$ cat config.mk
export PLATFORM = ihp-sg13g2
export DESIGN_NAME = uart_tx_tick
export DESIGN_NICKNAME = d
export VERILOG_FILES = /design/src/rtl/uart_tx_tick.sv
export SDC_FILE = /design/constraint.sdc
export NUM_CORES = 1
export LEC_CHECK = 0
export ABC_AREA = 1
export BUFFER_PORTS_ARGS = -buffer_cell sg13g2_buf_2
export CORE_MARGIN = 20
export CORE_UTILIZATION = 50
export DETAILED_ROUTE_END_ITERATION = 12
export MAX_ROUTING_LAYER = Metal4
export PLACE_DENSITY = 0.72
export SYNTH_ARGS = -nofsm -noshare
export SYNTH_HDL_FRONTEND = slang
export SYNTH_SLANG_ARGS = --single-unit
$ cat constraint.sdc
create_clock -name clk -period 2.1 [get_ports clk]
set_input_delay 0.63 -clock clk [delete_from_list [all_inputs] [get_ports clk]]
set_output_delay 0.63 -clock clk [all_outputs]
set_load 0.02 [all_outputs]
$ cat src/rtl/uart_tx_tick.sv
// UART frame transmitter paced by a one-clock baud strobe from the clock divider.
// Frames are start bit, LSB-first data, optional parity and stop bit(s), with every output registered.
module uart_tx_tick #(
  parameter int unsigned DATA_BITS = 8,
  parameter int unsigned PARITY    = 0,
  parameter int unsigned STOP_BITS = 1
) (
  input  logic                 clk,
  input  logic                 rst_n,
  input  logic                 tick,
  input  logic [DATA_BITS-1:0] data,
  input  logic                 valid,
  output logic                 ready,
  output logic                 tx,
  output logic                 busy,
  output logic                 done
);

  localparam int unsigned BIT_CNT_W  = $clog2(DATA_BITS + 1);
  localparam int unsigned STOP_CNT_W = 2;

  typedef enum logic [2:0] {
    IDLE,
    SYNC,
    START,
    DATA,
    PAR,
    STOP
  } state_t;

  state_t                state;
  logic [DATA_BITS-1:0]  shift;
  logic                  par_bit;
  logic [BIT_CNT_W-1:0]  bit_cnt;
  logic [STOP_CNT_W-1:0] stop_cnt;
  logic                  par_c;

  // Parity of the word being accepted; odd mode inverts the plain XOR.
  assign par_c = (PARITY == 1) ? ~(^data) : (^data);

  always_ff @(posedge clk or negedge rst_n) begin
    if (!rst_n) begin
      state    <= IDLE;
      shift    <= '0;
      par_bit  <= 1'b0;
      bit_cnt  <= '0;
      stop_cnt <= '0;
      tx       <= 1'b1;
      ready    <= 1'b1;
      busy     <= 1'b0;
      done     <= 1'b0;
    end else begin
      done <= 1'b0;
      unique case (state)
        // Ticks are ignored here, so a tick in the accept cycle never starts the frame.
        IDLE: begin
          if (valid && ready) begin
            shift    <= data;
            par_bit  <= par_c;
            bit_cnt  <= '0;
            stop_cnt <= '0;
            ready    <= 1'b0;
            busy     <= 1'b1;
            state    <= SYNC;
          end
        end
        SYNC: begin
          if (tick) begin
            tx    <= 1'b0;
            state <= START;
          end
        end
        START: begin
          if (tick) begin
            tx      <= shift[0];
            shift   <= shift >> 1;
            bit_cnt <= BIT_CNT_W'(1);
            state   <= DATA;
          end
        end
        DATA: begin
          if (tick) begin
            if (bit_cnt < BIT_CNT_W'(DATA_BITS)) begin
              tx      <= shift[0];
              shift   <= shift >> 1;
              bit_cnt <= bit_cnt + 1'b1;
            end else if (PARITY != 0) begin
              tx    <= par_bit;
              state <= PAR;
            end else begin
              tx       <= 1'b1;
              stop_cnt <= STOP_CNT_W'(1);
              state    <= STOP;
            end
          end
        end
        PAR: begin
          if (tick) begin
            tx       <= 1'b1;
            stop_cnt <= STOP_CNT_W'(1);
            state    <= STOP;
          end
        end
        STOP: begin
          if (tick) begin
            if (stop_cnt < STOP_CNT_W'(STOP_BITS)) begin
              stop_cnt <= stop_cnt + 1'b1;
            end else begin
              done  <= 1'b1;
              ready <= 1'b1;
              busy  <= 1'b0;
              state <= IDLE;
            end
          end
        end
        default: begin
          tx    <= 1'b1;
          ready <= 1'b1;
          busy  <= 1'b0;
          state <= IDLE;
        end
      endcase
    end
  end

endmodule

==> metrics.md <==
| Metric | Value |
|---|---|
| Run status | finished, final reports clean |
| Fmax | 0.7905 GHz |
| Hold Path Origin | shift[4] |
| Synth area leader | dfrbpq_1 |
| # diodes | 0 |
| Fin crit period | roughly 1300 ps |
| Setup Buffers After CTS | 0 |
| CP startpoint | valid |
| Flops & latches, synth | 21 |
| Root Buffer | buf_2 |
| Hold WC Path Type | reg -> reg |
| Slew @ Worst Pin | ~230 ps |
| Setup_tns | 0 ps |
| Die Ht | 105.5 µm |
| Vias | ~1000 |
| Synth cell types | 21 |
| WP data arrival | between 1000 and 1500 ps |
| Post-cts sizing count | 0 |
| Core Util, Final | 0.5878 |
| WHS | ~300 ps |
| Clk Latency, worst-skew pair | 200 ps |
| Count leader, synth | nand2_1 |
| Average wire per standard cell | slightly above 20 µm |
| Pin count of the biggest net entering global routing | 9 |
| Seq pwr share | 0.545 |
| Max H-tree Level | 2 |
| RSZ-0062 raised after global routing | no |
| Final worst slack | approximately 840 ps |
| Critical-path top delay cell | buf_1 |
| Initial antenna violation count | 0 |
| Post-CTS Hold Buffers | 0 |
| CP Cell Sequence | buf_2, nand2_1, nand2b_1, nand2_2, nand2b_2, buf_1, o21ai_1 |
| GPL Wtd Cong | approximately 0.59 |
| Die area | 11120 µm² |
| Core ar. | between 3000 and 4000 µm² |
| Clock Skew | 13.84 ps |
| DRC | 0 |
| Synth top cells by count | nand2_1, dfrbpq_1, o21ai_1 |
| Mapped Avg Cell Area | 14.19 µm² |
| Std cell rows | 16 |
| Dpl cells | 170 |
| Initial drt markers | 43 |
| Comb pwr share | 0.362 |
| Non-filler cells, final | 178 |
| Fillers | ~230 |
| Worst r2r dst | shift[6] |
| Share of cells above drive strength 1 | 0.1685 |
| Fin crit share | 0.6024 |
| Mapped Area | 2143 µm² |
| Final net count | ~190 |
| Starting Density | 0.5427 |
| Grt ovf | 0 |
| Seq/Total Area, Yosys | 0.4801 |
| Max IR drop VDD | 8.808 mV |
| Int Pwr | ~1 mW |
| Final-report setup violation count | 0 |
| WL Metal2 | 2.021 mm |
| Hold depth | 2 |
| Critical path class | in -> reg |
| Final antenna-violating net count | 0 |
| First-pass GRT wire length | 5.932 mm |
| Sw frac | 0.3358 |
| Top delay family on crit path | simple AND/OR/NAND/NOR gates |
| Synth top area share | 0.4801 |
| Max clock buf depth | 2 |
| CP bufs+invs | 2 |
| R2R Setup Slk | around 870 ps |
| R2r worst-path depth | 8 |
| Wire length on Metal4 | about 94 µm |
| Pins over their fanout limit | 0 |
| Drt total wl | between 3 and 4 mm |
| Headroom to the max-slew limit | 0.9093 |
| Final hold viol count | 0 |
| Pins over their slew limit | 0 |
| N_taps | 0 |
| Pleak | about 110 nW |
| Area grow syn2layout | 8.298% |
| Metal3 routed WL | between 1 and 1.5 mm |
| Total of max-cap violations | 0 |
| Number of vias per cell | 5.781 |
| CP max stage delay | between 150 and 200 ps |
| DP Wirelength | 2.819 mm |
| Pwr/cell area | between 600 and 700 nW/µm² |
| Hold Path Sink | shift[4] |
| Worst endpoint required time | 2160 ps |
| I/O Pins | 16 |
| Clock power share | 0.092 |
| IO buf count | 15 |
| Top_reg_cell synth | dfrbpq_1 |
| TritonCTS clock tree | built |
| CTS sink cnt | 21 |
| Critical Path End Type | register |
| Pre-antenna DRT Iters | 4 |
| Startpoint Class | input pin |
| Vias in the first global route | 980 |
| Largest fanout on the critical path | 8 |
| Clock transition at path regs | 60 ps |
| DP Worst Slack | 631.3 ps |
| Width of the die | 105.5 µm |
| CTS Buf Count | 5 |
| All-Layer GR Usage | 0.06830 |
| Top area cells in the synthesized netlist | dfrbpq_1, nand2_1, o21ai_1 |
| Syn Nets | roughly 160 |
| Post-Synthesis Cells | roughly 150 |
| Yosys warns | 1 |
| RR Startpoint | state[2] |
| Switching power | a little over 0.5 mW |
-- how the worst max path moves through the flow --
stage | end | slack, ps | cells after the start
2_1_floorplan | shift[7] | 840 | 6
6_report | shift[3] | 840 | 7
5_1_grt | shift[3] | 720 | 7
4_1_cts | shift[3] | 840 | 7
3_3_place_gp | shift[5] | 690 | 7
3_5_place_dp | shift[3] | 630 | 7
-- tightest hold or removal path: cells and delay by family, from the launching register on --
kind | cells | cell delay [ps]
flip-flops | 1 | 190
AO/OA/AOI/OAI | 1 | 40
AND/OR/NAND/NOR | 1 | 40
-- registers in the layout, indices dropped and copies added, names as in the netlist --
signal and flops:
tx 1, done 1, stop_cnt 2, state 3, ready 1, busy 1, bit_cnt 4, shift 8
-- per-stage QoR --
stage	instance area, µm²	total power [mW]
2_1_floorplan	2143	1.260
6_report	2321	1.503
3_3_place_gp	2259	1.342
4_1_cts	2321	1.504
5_1_grt	2321	1.614
3_5_place_dp	2259	1.369
-- logic make-up (layout without fill, tap and decap cells) --
kind of cell    Yosys count  after routing  synth area share
simple gates             82             82            0.3124
compound gates           27             27            0.1160
flops                    21             21            0.4801
buf+inv                  19             46           0.07790
xor+xnor                  2              2           0.01355
-- final cells by class --
cell class | count | area [µm²] | share of cell area
Sequential cell | 21 | 1029 | 0.4433
Multi-Input combinational cell | 111 | 947.1 | 0.4081
Timing Repair Buffer | 23 | 194.1 | 0.08366
Inverter | 15 | 88.91 | 0.03831
Clock buffer | 5 | 45.36 | 0.01955
Clock inverter | 3 | 16.33 | 0.007037
-- cell usage in the layout, fill, tap and decap left out, types with 3 or more instances in the layout --
master     n
nand2_1   45
dfrbpq_1  21
o21ai_1   20
buf_2     20
inv_1     16
nor2_1     9
nand3_1    8
nand2b_1   8
buf_1      8
a21oi_1    6
nor2b_1    3
nor2_2     3
nand2_2    3
-- metal layers --
layer,vias up,track usage,share of wire
Metal5,-,-,0
Metal4,0,0,0.026
Metal3,26,0.07005,0.41
Metal2,457,0.1343,0.56
Metal1,546,-,-
-- power by group through the flow --
| stage | clock (mW) | sequential, mW | combinational, mW |
|---|---|---|---|
| detailed placement | 0 | 0.828 | 0.541 |
| global route | 0.160 | 0.827 | 0.627 |
| floorplan | 0 | 0.809 | 0.451 |
| finish | 0.139 | 0.820 | 0.545 |
| CTS | 0.140 | 0.820 | 0.544 |
| global placement | 0 | 0.823 | 0.520 |
Note: power is estimated with default switching activity, not from simulation.
